<file path="src/rtl/stash_pkg.sv">
// Shared constants and helpers for the sample_stash lap/split memory.
package stash_pkg;

  localparam int SAMPLE_W = 8;

  // Pointer width for a DEPTH-entry circular store.
  function automatic int ptr_w(input int depth);
    return $clog2(depth);
  endfunction

endpackage

</file>
<file path="src/rtl/stash_ptr_wrap.sv">
// Modulo-DEPTH pointer register with synchronous clear, load and increment.
module stash_ptr_wrap
  import stash_pkg::*;
#(
  parameter int DEPTH = 10,
  parameter int PW    = ptr_w(DEPTH)
) (
  input  logic          clk,
  input  logic          reset,
  input  logic          load,
  input  logic [PW-1:0] load_val,
  input  logic          inc,
  output logic [PW-1:0] ptr,
  output logic [PW-1:0] ptr_inc
);

  logic [PW-1:0] ptr_q, ptr_d;

  assign ptr     = ptr_q;
  assign ptr_inc = (ptr_q == PW'(DEPTH - 1)) ? '0 : ptr_q + 1'b1;

  // NOTE: ptr_d is given its hold value first so no path through this block infers a latch.
  always_comb begin
    ptr_d = ptr_q;
    if (load)     ptr_d = load_val;
    else if (inc) ptr_d = ptr_inc;
  end

  // NOTE: state registers use non-blocking assignments so every flop samples pre-edge values.
  always_ff @(posedge clk) begin
    if (reset) ptr_q <= '0;
    else       ptr_q <= ptr_d;
  end

endmodule

</file>
<file path="src/rtl/sample_stash.sv">
// Circular store of the last DEPTH samples with a browse pointer and registered display output.
// Optional fill_count output is enabled by defining STASH_FILL_COUNT_EN.
module sample_stash
  import stash_pkg::*;
#(
  parameter int DEPTH = 10
) (
  input  logic                clk,
  input  logic                reset,
  input  logic [SAMPLE_W-1:0] sample_in,
  input  logic                sample_in_valid,
  input  logic                next_sample,
  output logic [SAMPLE_W-1:0] sample_out
`ifdef STASH_FILL_COUNT_EN
  ,
  output logic [$clog2(DEPTH+1)-1:0] fill_count
`endif
);

  localparam int PW = ptr_w(DEPTH);

  logic [PW-1:0]       wr_ptr, wr_inc_unused, show_ptr, show_inc;
  logic [SAMPLE_W-1:0] mem_q [DEPTH];
  logic [SAMPLE_W-1:0] mem_d [DEPTH];
  logic [SAMPLE_W-1:0] sample_out_q, sample_out_d;

  stash_ptr_wrap #(.DEPTH(DEPTH), .PW(PW)) u_wr_ptr (
    .clk      (clk),
    .reset    (reset),
    .load     (1'b0),
    .load_val ('0),
    .inc      (sample_in_valid),
    .ptr      (wr_ptr),
    .ptr_inc  (wr_inc_unused)
  );

  // A write snaps the display to the slot just written; browse only when no write.
  stash_ptr_wrap #(.DEPTH(DEPTH), .PW(PW)) u_show_ptr (
    .clk      (clk),
    .reset    (reset),
    .load     (sample_in_valid),
    .load_val (wr_ptr),
    .inc      (next_sample),
    .ptr      (show_ptr),
    .ptr_inc  (show_inc)
  );

  always_comb begin
    mem_d        = mem_q;
    sample_out_d = sample_out_q;
    if (sample_in_valid) begin
      mem_d[wr_ptr] = sample_in;
      sample_out_d  = sample_in;
    end else if (next_sample) begin
      sample_out_d  = mem_q[show_inc];
    end
  end

  // NOTE: the memory is a reset-clearable register array, so a reset discards every stored lap.
  always_ff @(posedge clk) begin
    if (reset) begin
      for (int i = 0; i < DEPTH; i++) mem_q[i] <= '0;
      sample_out_q <= '0;
    end else begin
      mem_q        <= mem_d;
      sample_out_q <= sample_out_d;
    end
  end

  assign sample_out = sample_out_q;

`ifdef STASH_FILL_COUNT_EN
  localparam int FW = $clog2(DEPTH + 1);
  localparam logic [FW-1:0] FILL_MAX = FW'(DEPTH);

  logic [FW-1:0] fill_q, fill_d;

  always_comb begin
    fill_d = fill_q;
    if (sample_in_valid && fill_q != FILL_MAX) fill_d = fill_q + 1'b1;
  end

  always_ff @(posedge clk) begin
    if (reset) fill_q <= '0;
    else       fill_q <= fill_d;
  end

  assign fill_count = fill_q;
`endif

endmodule

</file>
<file path="config.mk">
export PLATFORM = ihp-sg13g2
export DESIGN_NAME = sample_stash
export DESIGN_NICKNAME = d
export VERILOG_FILES = /design/src/rtl/stash_pkg.sv /design/src/rtl/stash_ptr_wrap.sv /design/src/rtl/sample_stash.sv
export SDC_FILE = /design/constraint.sdc
export NUM_CORES = 1
export LEC_CHECK = 0
export ABC_AREA = 1
export BUFFER_PORTS_ARGS = -buffer_cell sg13g2_buf_2
export CAP_MARGIN = 20
export CELL_PAD_IN_SITES_DETAIL_PLACEMENT = 0
export CELL_PAD_IN_SITES_GLOBAL_PLACEMENT = 1
export CORE_UTILIZATION = 53
export CTS_BUF_LIST = sg13g2_buf_2 sg13g2_buf_4 sg13g2_buf_8
export DETAILED_ROUTE_END_ITERATION = 12
export PLACE_DENSITY_LB_ADDON = 0.25
export SLEW_MARGIN = 20
export SYNTH_ARGS = -nofsm -noshare
export SYNTH_HDL_FRONTEND = slang
export SYNTH_SLANG_ARGS = --single-unit
</file>
<file path="constraint.sdc">
create_clock -name clk -period 1.95 [get_ports clk]
set_input_delay 0.39 -clock clk [delete_from_list [all_inputs] [get_ports clk]]
set_output_delay 0.39 -clock clk [all_outputs]
set_load 0.01 [all_outputs]
</file>
==> results of run 1 <==
-- synthesized netlist by cell type --
| library cell | instances | share of area [%] |
|---|---|---|
| a21oi_1 | 135 | 13 |
| inv_1 | 98 | 5.8 |
| dfrbpq_1 | 96 | 51 |
| o21ai_1 | 94 | 9.3 |
| nand2_1 | 70 | 5.5 |
| nand3_1 | 42 | 4.1 |
| buf_1 | 27 | 2.1 |
| buf_2 | 13 | 1.3 |
| nand2_2 | 11 | 1.3 |
| nor2_1 | 11 | 0.87 |
| a22oi_1 | 8 | 0.95 |
| buf_4 | 8 | 1.3 |
| nor3_1 | 7 | 0.69 |
| a21oi_2 | 2 | 0.32 |
| buf_8 | 2 | 0.51 |
| inv_4 | 2 | 0.24 |
| nand2b_1 | 2 | 0.20 |
| a21o_1 | 1 | 0.14 |
| inv_2 | 1 | 0.079 |
| nor2_2 | 1 | 0.12 |
| nor3_2 | 1 | 0.18 |
| tiehi | 1 | 0.079 |
| xnor2_1 | 1 | 0.16 |
| xor2_1 | 1 | 0.16 |
-- worst paths after layout --
| path | start | to |
|---|---|---|
| setup / recovery | u_wr_ptr.ptr[3] | mem_q[5] |
| hold / removal | reset | mem_q[1] |
| setup reg to reg | u_wr_ptr.ptr[3] | mem_q[5] |
| hold reg to reg | mem_q[8] | mem_q[8] |
-- critical path, cell delays in order, from the launching register on --
cell      delay, ns
dfrbpq_1       0.25
inv_1          0.08
nor2_1         0.12
inv_1          0.07
nor2_1         0.10
inv_1          0.11
nor2_1         0.17
inv_1          0.18
buf_2          0.15
o21ai_1        0.09
a21oi_1        0.05
-- placed cells by master (no fill, tap or decap) --
cell type | netlist | layout
a21oi_1 | 135 | 135
inv_1 | 98 | 98
dfrbpq_1 | 96 | 96
tiehi | 1 | 96
o21ai_1 | 94 | 94
nand2_1 | 70 | 70
buf_1 | 27 | 68
nand3_1 | 42 | 42
buf_2 | 13 | 20
buf_8 | 2 | 16
nand2_2 | 11 | 11
nor2_1 | 11 | 11
a22oi_1 | 8 | 8
nor3_1 | 7 | 7
nand2b_1 | 2 | 2
inv_4 | 2 | 2
a21oi_2 | 2 | 2
inv_2 | 1 | 1
xor2_1 | 1 | 1
a21o_1 | 1 | 1
xnor2_1 | 1 | 1
nor3_2 | 1 | 1
nor2_2 | 1 | 1
buf_4 | 8 | 1
-- cells by family after synthesis --
family / Yosys count / share of synthesized area (%)
flops: 96 / 51.2
simple gates: 145 / 13.0
xor+xnor: 2 / 0.316
buf+inv: 151 / 11.3
other cells: 1 / 0.0790
compound gates: 240 / 24.0
-- layout make-up --
type,instances,area share [%]
Inverter,101,5.38
Multi-Input combinational cell,387,32.8
Tie cell,96,6.66
Timing Repair Buffer,88,6.45
Clock buffer,17,3.75
Sequential cell,96,45.0
-- stage by stage --
step | power [mW] | setup slack (ns)
after floorplan | 3.01 | 0.677
after global placement | 3.09 | 0.514
after detailed placement | 3.10 | 0.450
after CTS | 4.19 | 0.482
after global routing | 4.32 | 0.308
final | 4.17 | 0.472
-- power by group --
part           total (mW)  internal, mW  switching (mW)
Clock                1.09         0.619           0.475
Sequential           2.75          2.73          0.0161
Combinational       0.334         0.100           0.234
-- state kept, by name (all words and copies together), names as in the netlist --
signal / flops
u_wr_ptr.ptr: 4
mem_q: 80
u_show_ptr.ptr: 4
sample_out: 8
-- layer usage --
metal   wire length (um)  up-vias  track usage [%]
Metal1                 -     2369                -
Metal3              7410      147             13.4
Metal2              9560     1952             24.7
Metal4              1000        2            0.180
Metal5                 1        -                0
==> key figures, run 1 <==
Drt
  – Vias/cell: 5.69
  – WL/cell: 22.9 um
  – Total routed wirelength: 18000 um
  – DRT Pass-1 Iters: 4
  – 1st-iter DRT viols: 264
  – DR vias: 4470
  – # DRC: 0
  – Remaining antenna violation count: 0

STA
  – Max Freq: 0.677 GHz
  – RSZ-0062 raised after global routing: false
  – Hold Fails Final Rpt: 0
  – Ratio of final minimum period to clock period: 75.8%
  – Slew headroom: 85.9%
  – Final min period: 1.48 ns
  – Least-Margin Pin Slew: 0.353 ns
  – Setup Skew: 0.00513 ns
  – Setup TNS: 0 ns
  – Worst hold slack: 0.205 ns
  – Max-fanout violation count: 1
  – Final setup viols: 0
  – Slew Limit Fails: 0

Critical path
  – CP arrival: 1.70 ns
  – Critical Path RT: 2.17 ns
  – Setup crit end kind: flop
  – Crit Path Category: reg2reg
  – R2r setup slk: 0.47 ns
  – R2r worst-path depth: 10
  – Startpoint class of the critical path: flop
  – Crit-path max FO: 8

Finish
  – # nets final: 799
  – FILL cells: 941
  – Area of the multi-input gates: 3430 sq um
  – End-of-flow core utilization: 62.1%
  – Register area: 4700 sq um
  – Synth-to-layout area growth: 13.9%
  – Antenna diodes: 0
  – Fraction of layout instances using a drive strength above 1: 7.01%
  – Post-Layout Cell Count: 785
  – Fin area: 10500 sq um

Floorplan
  – Top Ports: 20
  – Core Area: 16800 sq um
  – Row Count: 34
  – Die area: 27800 sq um
  – Tapcell count: 0
  – Die Ht: 167 um
  – Initial Util: 54.5%
  – Die Wd: 167 um

Yosys
  – Gate Count Post-Synth: 635
  – Yosys warning count: 1
  – Synth unique cells: 24
  – Synth Area per Inst: 14.5 sq um
  – Synth Register Bits: 96
  – Cell Area, Synth: 9180 sq um
  – Post-synthesis sequential area ratio: 51.2%

Clock network
  – Max clock buf depth: 2
  – CTS resizes: 0
  – CTS tree: done
  – Post-CTS Setup Bufs: 0
  – Worst skew pair latency: 0.34 ns
  – CTS H-tree lvls: 4
  – CTS sink cnt: 96
  – Clock root buffer: buf_4
  – Clock-pin slew on the worst setup and hold paths: 0.04 ns
  – Hold buffer count at CTS: 0
  – Num CTS Buffers: 17

Placed design
  – IO buf count: 19
  – Placed Cells: 768
  – Detailed placement HPWL: 14200 um
  – Placed Area: 10100 sq um
  – GPL Wtd Cong: 0.444

Min path
  – Hold path depth: 2
  – Class of the worst hold path: in2reg

Global routing
  – First-pass GRT wire length: 29300 um
  – Grt ovf: 0
  – Initial antenna violation count: 0
  – Vias in the first global route: 4522
  – Largest net degree at the start of global routing: 17
  – Global router's overall resource usage: 9.22%

Power
  – Pwr dens: 399 nW/um^2
  – LEAKAGE: 436 nW
  – VDD IR max: 4110 uV

Outcome
  – Status: finished, violations left
  – Violated checks: fanout limit

Flow run
  – Max-cap viol count: 0
Note: power is estimated with default switching activity, not from simulation.
==> inputs of run 2 (changes only) <==
- ABC_AREA: 1 -> 0
- CORE_UTILIZATION: 53 -> 51
- clock period: 1.95 -> 1.4 ns (I/O delays scaled with it)
==> run 2 against run 1 <==
Against the previous run: the flow still finishes with violations (fanout limit); global-route usage down 0.62 points; register-to-register slack got worse by 0.33 ns; sequential cell count unchanged; clock skew hardly changed; final cell count is 1.5% lower; combinational power up 22%; clock power increased by 42%; critical path type unchanged; largest power group unchanged; highest routed layer unchanged.
==> key figures, run 2 <==
Power
  – Pwr dens: 526 nW/um^2 (was 399 nW/um^2)
  – VDD IR max: 23300 uV (was 4110 uV)
  – LEAKAGE: 542 nW (was 436 nW)

Finish
  – End-of-flow core utilization: 58.0% (was 62.1%)
  – Max FFs per register: 80 (unchanged)
  – Commonest non-fill, non-tap cell in the layout: nand2_1 (was a21oi_1)
  – Synth-to-layout area growth: 10.7% (was 13.9%)
  – Register area: 4710 sq um (was 4700 sq um)
  – Area of the multi-input gates: 4250 sq um (was 3430 sq um)
  – Reg with most FFs: mem_q (unchanged)
  – # nets final: 787 (was 799)
  – Antenna diodes: 0 (unchanged)
  – FILL cells: 1025 (was 941)
  – Fraction of layout instances using a drive strength above 1: 9.31% (was 7.01%)
  – Most frequent cells in the layout: nand2_1, a21oi_1, tiehi (was a21oi_1, inv_1, dfrbpq_1, tiehi, o21ai_1)

Global routing
  – GRT Max-Usage Layer: Metal2 (unchanged)
  – Routing usage on Metal2: 21.0% (was 24.7%)
  – First-pass GRT wire length: 29900 um (was 29300 um)
  – Largest net degree at the start of global routing: 17 (unchanged)
  – Grt ovf: 0 (unchanged)
  – Initial antenna violation count: 0 (unchanged)
  – Vias in the first global route: 4677 (was 4522)
  – Routing usage on Metal4: 0% (was 0.180%)
  – GR Metal3 Demand/Resource: 14.2% (was 13.4%)
  – Global router's overall resource usage: 8.60% (was 9.22%)

STA
  – Setup TNS: 0 ns (unchanged)
  – Setup Skew: 0.00525 ns (was 0.00513 ns)
  – Max Freq: 0.794 GHz (was 0.677 GHz)
  – Final setup viols: 0 (unchanged)
  – Ratio of final minimum period to clock period: 90.0% (was 75.8%)
  – Slew headroom: 83.7% (was 85.9%)
  – Max-fanout violation count: 1 (unchanged)
  – Hold Fails Final Rpt: 0 (unchanged)
  – Slew Limit Fails: 0 (unchanged)
  – RSZ-0062 raised after global routing: false (unchanged)
  – Final min period: 1.26 ns (was 1.48 ns)
  – Least-Margin Pin Slew: 0.409 ns (was 0.353 ns)

Critical path
  – CP max-delay cell: dfrbpq_2 (was dfrbpq_1)
  – Critical Path RT: 1.48 ns (was 2.17 ns)
  – Crit-path max FO: 7 (was 8)
  – CP bufs+invs: 2 (was 5)
  – Worst stage delay on the critical path: 0.23 ns (was 0.25 ns)
  – RR Endpoint: sample_out[1] (was mem_q[5])
  – Crit Path Category: reg2reg (unchanged)
  – Worst path most repeated cell: a221oi_1 (was inv_1)
  – CP delay by family, top: compound AO/OA/AOI/OAI gates (was buffers and inverters)
  – R2r worst-path depth: 7 (was 10)
  – Critical-path cell list: buf_1 -> buf_2 -> nor3_1 -> a21oi_1 -> a221oi_1 -> or3_1 -> a221oi_1 (was inv_1 -> nor2_1 -> inv_1 -> nor2_1 -> inv_1 -> nor2_1 -> inv_1 -> buf_2 -> o21ai_1 -> a21oi_1)
  – Setup crit end kind: flop (unchanged)
  – CP arrival: 1.34 ns (was 1.70 ns)
  – Startpoint class of the critical path: flop (unchanged)
  – R2r startpoint: u_show_ptr.ptr[2] (was u_wr_ptr.ptr[3])
  – R2r setup slk: 0.14 ns (was 0.47 ns)

Yosys
  – Cell Area, Synth: 9920 sq um (was 9180 sq um)
  – Post-synthesis sequential area ratio: 47.4% (was 51.2%)
  – Cell type with the largest total area after synthesis: dfrbpq_1 (unchanged)
  – Synth unique cells: 36 (was 24)
  – Gate Count Post-Synth: 621 (was 635)
  – Top cells by area, synth: dfrbpq_1, a21oi_1, nand2_1, buf_8, nand2b_1 (was dfrbpq_1, a21oi_1, o21ai_1, inv_1, nand2_1)
  – Largest family of logic cells by synthesized area: simple AND/OR/NAND/NOR gates (was compound AO/OA/AOI/OAI gates)
  – Mux cell area share after synthesis: 2.01% (was 0%)
  – Synth Area per Inst: 16.0 sq um (was 14.5 sq um)
  – Synth Register Bits: 96 (unchanged)
  – Top cells by count, synth: nand2_1, a21oi_1, dfrbpq_1 (was a21oi_1, inv_1, dfrbpq_1)
  – Post-synthesis compound-gate area fraction: 16.3% (was 24.0%)
  – Post-synthesis xor/xnor area fraction: 0.731% (was 0.316%)
  – Cell with the most instances after synthesis: nand2_1 (was a21oi_1)
  – Ys flop type: dfrbpq_1 (unchanged)
  – Yosys warning count: 1 (unchanged)
  – Area share of the largest cell type after synthesis: 47.4% (was 51.2%)
  – Post-synthesis simple-gate area fraction: 23.7% (was 13.0%)

Clock network
  – CTS tree: done (unchanged)
  – Hold buffer count at CTS: 0 (unchanged)
  – Worst skew pair latency: 0.23 ns (was 0.34 ns)
  – CTS sink cnt: 96 (unchanged)
  – CTS H-tree lvls: 4 (unchanged)
  – Num CTS Buffers: 17 (unchanged)
  – Clock root buffer: buf_8 (was buf_4)
  – Max clock buf depth: 2 (unchanged)
  – Post-CTS Setup Bufs: 0 (unchanged)
  – Clock-pin slew on the worst setup and hold paths: 0.03 ns (was 0.04 ns)

Min path
  – Hold path depth: 3 (was 2)
  – Hold_sp: sample_in[3] (was reset)
  – Class of the worst hold path: in2reg (unchanged)
  – Min-Delay Endpoint: mem_q[11] (was mem_q[1])

Floorplan
  – Die Ht: 175 um (was 167 um)
  – Top Ports: 20 (unchanged)
  – Tapcell count: 0 (unchanged)
  – Row Count: 36 (was 34)
  – Core Area: 18900 sq um (was 16800 sq um)
  – Die area: 30500 sq um (was 27800 sq um)
  – Die Wd: 175 um (was 167 um)
  – Initial Util: 52.4% (was 54.5%)

Placed design
  – Detailed placement HPWL: 14900 um (was 14200 um)
  – GPL Wtd Cong: 0.481 (was 0.444)
  – IO buf count: 19 (unchanged)

Drt
  – Remaining antenna violation count: 0 (unchanged)
  – WL/cell: 24.3 um (was 22.9 um)
  – Vias/cell: 5.84 (was 5.69)
  – Total routed wirelength: 18800 um (was 18000 um)
  – Metal2 WL: 9500 um (was 9560 um)
  – DRT Pass-1 Iters: 4 (unchanged)
  – Routed length on Metal4: 630 um (was 1000 um)
  – Metal3 wire length: 8620 um (was 7410 um)
  – 1st-iter DRT viols: 304 (was 264)
  – DR vias: 4514 (was 4470)
  – # DRC: 0 (unchanged)

Outcome
  – Violated checks: fanout limit (unchanged)
  – Status: finished, violations left (unchanged)

Flow run
  – Max-cap viol count: 0 (unchanged)
[run 2: cell types whose count changed after synthesis, sizes merged, moves of 31 or more]
| cell | delta |
|---|---|
| a21oi | -34 |
| inv | -90 |
| nand2 | +46 |
| nand2b | +40 |
| nand3 | -31 |
| o21ai | -71 |
[run 2: metal layers]
layer	part of all wire, %	vias to the layer above
Metal1	-	2388
Metal2	51	2043
Metal3	46	81
Metal4	3.4	2
Metal5	0.20	-
[run 2: power by group]
| part | total, mW | internal [mW] | switching, mW |
|---|---|---|---|
| logic | 0.407 | 0.148 | 0.259 |
| clock network | 1.55 | 0.884 | 0.662 |
| registers | 3.82 | 3.79 | 0.0340 |
| total | 5.77 | 4.82 | 0.955 |
[run 2: final cells by class]
cell class / count / share of cell area [%]
Inverter: 11 / 0.627
Timing Repair Buffer: 99 / 7.88
Clock buffer: 17 / 3.65
Sequential cell: 96 / 42.9
Multi-Input combinational cell: 454 / 38.7
Tie cell: 96 / 6.34
[run 2: cell families (layout without fill, tap and decap cells)]
group | Yosys count | after routing
multiplexers | 11 | 11
flip-flops | 96 | 96
AO/OA/AOI/OAI | 161 | 161
AND/OR/NAND/NOR | 277 | 277
buffers and inverters | 70 | 127
XOR/XNOR | 5 | 5
other | 1 | 96
[run 2: how the worst max path moves through the flow]
stage | startpoint | end | slack [ns] | depth (start not counted)
2_1_floorplan | u_show_ptr.ptr[1] | sample_out[1] | 0.37 | 8
6_report | u_show_ptr.ptr[2] | sample_out[1] | 0.14 | 7
3_5_place_dp | u_show_ptr.ptr[1] | sample_out[6] | 0.008 | 6
4_1_cts | u_show_ptr.ptr[1] | sample_out[6] | 0.008 | 6
3_3_place_gp | u_show_ptr.ptr[1] | sample_out[6] | 0.02 | 6
5_1_grt | u_show_ptr.ptr[2] | sample_out[0] | 0.008 | 7
[run 2: per-stage QoR]
stage                     hold WS, ns  std cells  cell area [sq um]  setup slack (ns)  total power, mW
after floorplan                 0.277        716              10600             0.369             4.17
after global placement          0.286        756              10600            0.0229             4.25
after detailed placement        0.292        756              10600           0.00761             4.26
after CTS                       0.285        773              11000           0.00779             5.80
after global routing            0.288        773              11000           0.00769             5.95
final                           0.298        773              11000             0.140             5.77
[run 2: what timing repair did]
item	in CTS	in global routing
gates cloned	0	0
pin swaps	1	2
gates resized for setup	0	7
endpoints found under the setup margin	1	8
[run 2: tightest hold or removal path: stages]
cell and delay (ns):
buf_2 0.11, nand2_1 0.05, a21oi_1 0.05
==> inputs of run 3 (changes only) <==
- CORE_UTILIZATION: 51 -> 49
==> run 3 against run 2 <==
Against the previous run: largest cell class unchanged; sequential share of layout area increased by 0.20 points; power about the same; fmax decreased by 4.6%; the run still ends with fanout limit unresolved.
==> key figures, run 3 (same netlist as run 2, synthesis figures left out) <==
Outcome
  – Status: finished, violations left (unchanged)
  – Violated checks: fanout limit (unchanged)

Min path
  – Class of the worst hold path: in2reg (unchanged)
  – Hold_sp: sample_in[0] (was sample_in[3])
  – Min-Delay Endpoint: mem_q[40] (was mem_q[11])
  – Hold path depth: 3 (unchanged)

Clock network
  – Hold buffer count at CTS: 0 (unchanged)
  – CTS H-tree lvls: 4 (unchanged)
  – Max clock buf depth: 2 (unchanged)
  – CTS tree: done (unchanged)
  – Clock root buffer: buf_8 (unchanged)
  – Worst skew pair latency: 0.23 ns (about the same)
  – Clock-pin slew on the worst setup and hold paths: 0.03 ns (about the same)
  – CTS sink cnt: 96 (unchanged)
  – Num CTS Buffers: 17 (unchanged)

STA
  – Slew headroom: 84.3% (was 83.7%)
  – Slew Limit Fails: 0 (unchanged)
  – Ratio of final minimum period to clock period: 94.3% (was 90.0%)
  – Max Freq: 0.757 GHz (was 0.794 GHz)
  – Least-Margin Pin Slew: 0.394 ns (was 0.409 ns)
  – Final setup viols: 0 (unchanged)
  – Max-fanout violation count: 1 (unchanged)
  – Setup Skew: 0.00487 ns (was 0.00525 ns)
  – Setup TNS: 0 ns (unchanged)
  – Final min period: 1.32 ns (was 1.26 ns)
  – RSZ-0062 raised after global routing: false (unchanged)
  – Hold Fails Final Rpt: 0 (unchanged)

Floorplan
  – Top Ports: 20 (unchanged)
  – Die Ht: 177 um (was 175 um)
  – Die Wd: 177 um (was 175 um)
  – Core Area: 19800 sq um (was 18900 sq um)
  – Die area: 31400 sq um (was 30500 sq um)
  – Initial Util: 50.1% (was 52.4%)
  – Row Count: 37 (was 36)
  – Tapcell count: 0 (unchanged)

Global routing
  – Initial antenna violation count: 0 (unchanged)
  – Vias in the first global route: 4564 (was 4677)
  – Largest net degree at the start of global routing: 17 (unchanged)
  – Grt ovf: 0 (unchanged)
  – First-pass GRT wire length: 30100 um (was 29900 um)
  – Global router's overall resource usage: 8.54% (was 8.60%)

Power
  – VDD IR max: 7390 uV (was 23300 uV)
  – LEAKAGE: 594 nW (was 542 nW)
  – Pwr dens: 529 nW/um^2 (was 526 nW/um^2)
  – Total power: 5.78 mW (was 5.77 mW)

Placed design
  – Detailed placement HPWL: 15100 um (was 14900 um)
  – GPL Wtd Cong: 0.478 (was 0.481)
  – Placed Cells: 751 (was 756)
  – IO buf count: 19 (unchanged)

Drt
  – Remaining antenna violation count: 0 (unchanged)
  – Total routed wirelength: 19100 um (was 18800 um)
  – Vias/cell: 5.88 (was 5.84)
  – 1st-iter DRT viols: 261 (was 304)
  – DRT Pass-1 Iters: 4 (unchanged)
  – DR vias: 4518 (was 4514)
  – # DRC: 0 (unchanged)
  – WL/cell: 24.8 um (was 24.3 um)

Finish
  – End-of-flow core utilization: 55.2% (was 58.0%)
  – FILL cells: 1115 (was 1025)
  – Fraction of layout instances using a drive strength above 1: 8.98% (was 9.31%)
  – Antenna diodes: 0 (unchanged)
  – # nets final: 782 (was 787)
  – Synth-to-layout area growth: 10.1% (was 10.7%)
  – Post-Layout Cell Count: 768 (was 773)
  – Max FFs per register: 80 (unchanged)
  – Reg with most FFs: mem_q (unchanged)
  – Area of the multi-input gates: 4250 sq um (unchanged)
  – Register area: 4710 sq um (about the same)
  – Most frequent cells in the layout: nand2_1, a21oi_1, tiehi (unchanged)
  – Commonest non-fill, non-tap cell in the layout: nand2_1 (unchanged)

Critical path
  – Setup crit end kind: flop (unchanged)
  – Crit Path Category: reg2reg (unchanged)
  – Critical Path RT: 1.51 ns (was 1.48 ns)
  – Startpoint class of the critical path: flop (unchanged)
  – RR Endpoint: sample_out[5] (was sample_out[1])
  – R2r worst-path depth: 6 (was 7)
  – R2r startpoint: u_show_ptr.ptr[1] (was u_show_ptr.ptr[2])
  – CP arrival: 1.44 ns (was 1.34 ns)
  – Crit-path max FO: 8 (was 7)
  – R2r setup slk: 0.08 ns (was 0.14 ns)

Flow run
  – Max-cap viol count: 0 (unchanged)
-- run 3: routing by layer --
| metal | part of all wire [%] | track usage (%) | wire, um |
|---|---|---|---|
| Metal5 | 0.089 | 0 | 17 |
| Metal4 | 2.1 | 0 | 406 |
| Metal3 | 47 | 14.3 | 9040 |
| Metal2 | 50 | 20.4 | 9590 |
-- run 3: how the worst max path moves through the flow --
stage	slack, ns	cells past startpoint	start	to
after CTS	0.009	7	u_show_ptr.ptr[2]	sample_out[7]
after detailed placement	0.02	7	u_show_ptr.ptr[2]	sample_out[7]
after global routing	0.03	6	u_show_ptr.ptr[1]	sample_out[2]
after floorplan	0.37	8	u_show_ptr.ptr[1]	sample_out[1]
after global placement	0.08	7	u_show_ptr.ptr[2]	sample_out[1]
final	0.08	6	u_show_ptr.ptr[1]	sample_out[5]
-- run 3: where the power goes --
group | total [mW] | internal [mW] | switching (mW)
combinational | 0.397 | 0.140 | 0.257
sequential | 3.82 | 3.79 | 0.0348
clock | 1.56 | 0.884 | 0.674
-- run 3: what timing repair did --
item,in CTS,in global routing
resized for setup,0,5
setup buffers,0,0
endpoints found under the hold margin,0,0
endpoints found under the setup margin,0,5
-- run 3: stage by stage --
step	hold WS, ns	cell area (sq um)	setup WS, ns
CTS	0.252	10900	0.00946
detailed placement	0.290	10500	0.0249
floorplan	0.277	10600	0.369
global route	0.240	10900	0.0320
global placement	0.286	10500	0.0766
finish	0.269	10900	0.0792
-- run 3: worst max-delay path: stages, from the launching register on --
cell and delay (ns):
dfrbpq_1 0.29, nor2b_2 0.17, buf_2 0.13, a21oi_1 0.08, a221oi_1 0.31, nor3_1 0.10, a21o_1 0.13
-- run 3: area by class of cell --
class | instances | area share [%]
Clock buffer | 17 | 3.67
Inverter | 11 | 0.631
Multi-Input combinational cell | 454 | 38.9
Sequential cell | 96 | 43.1
Tie cell | 96 | 6.37
Timing Repair Buffer | 94 | 7.42
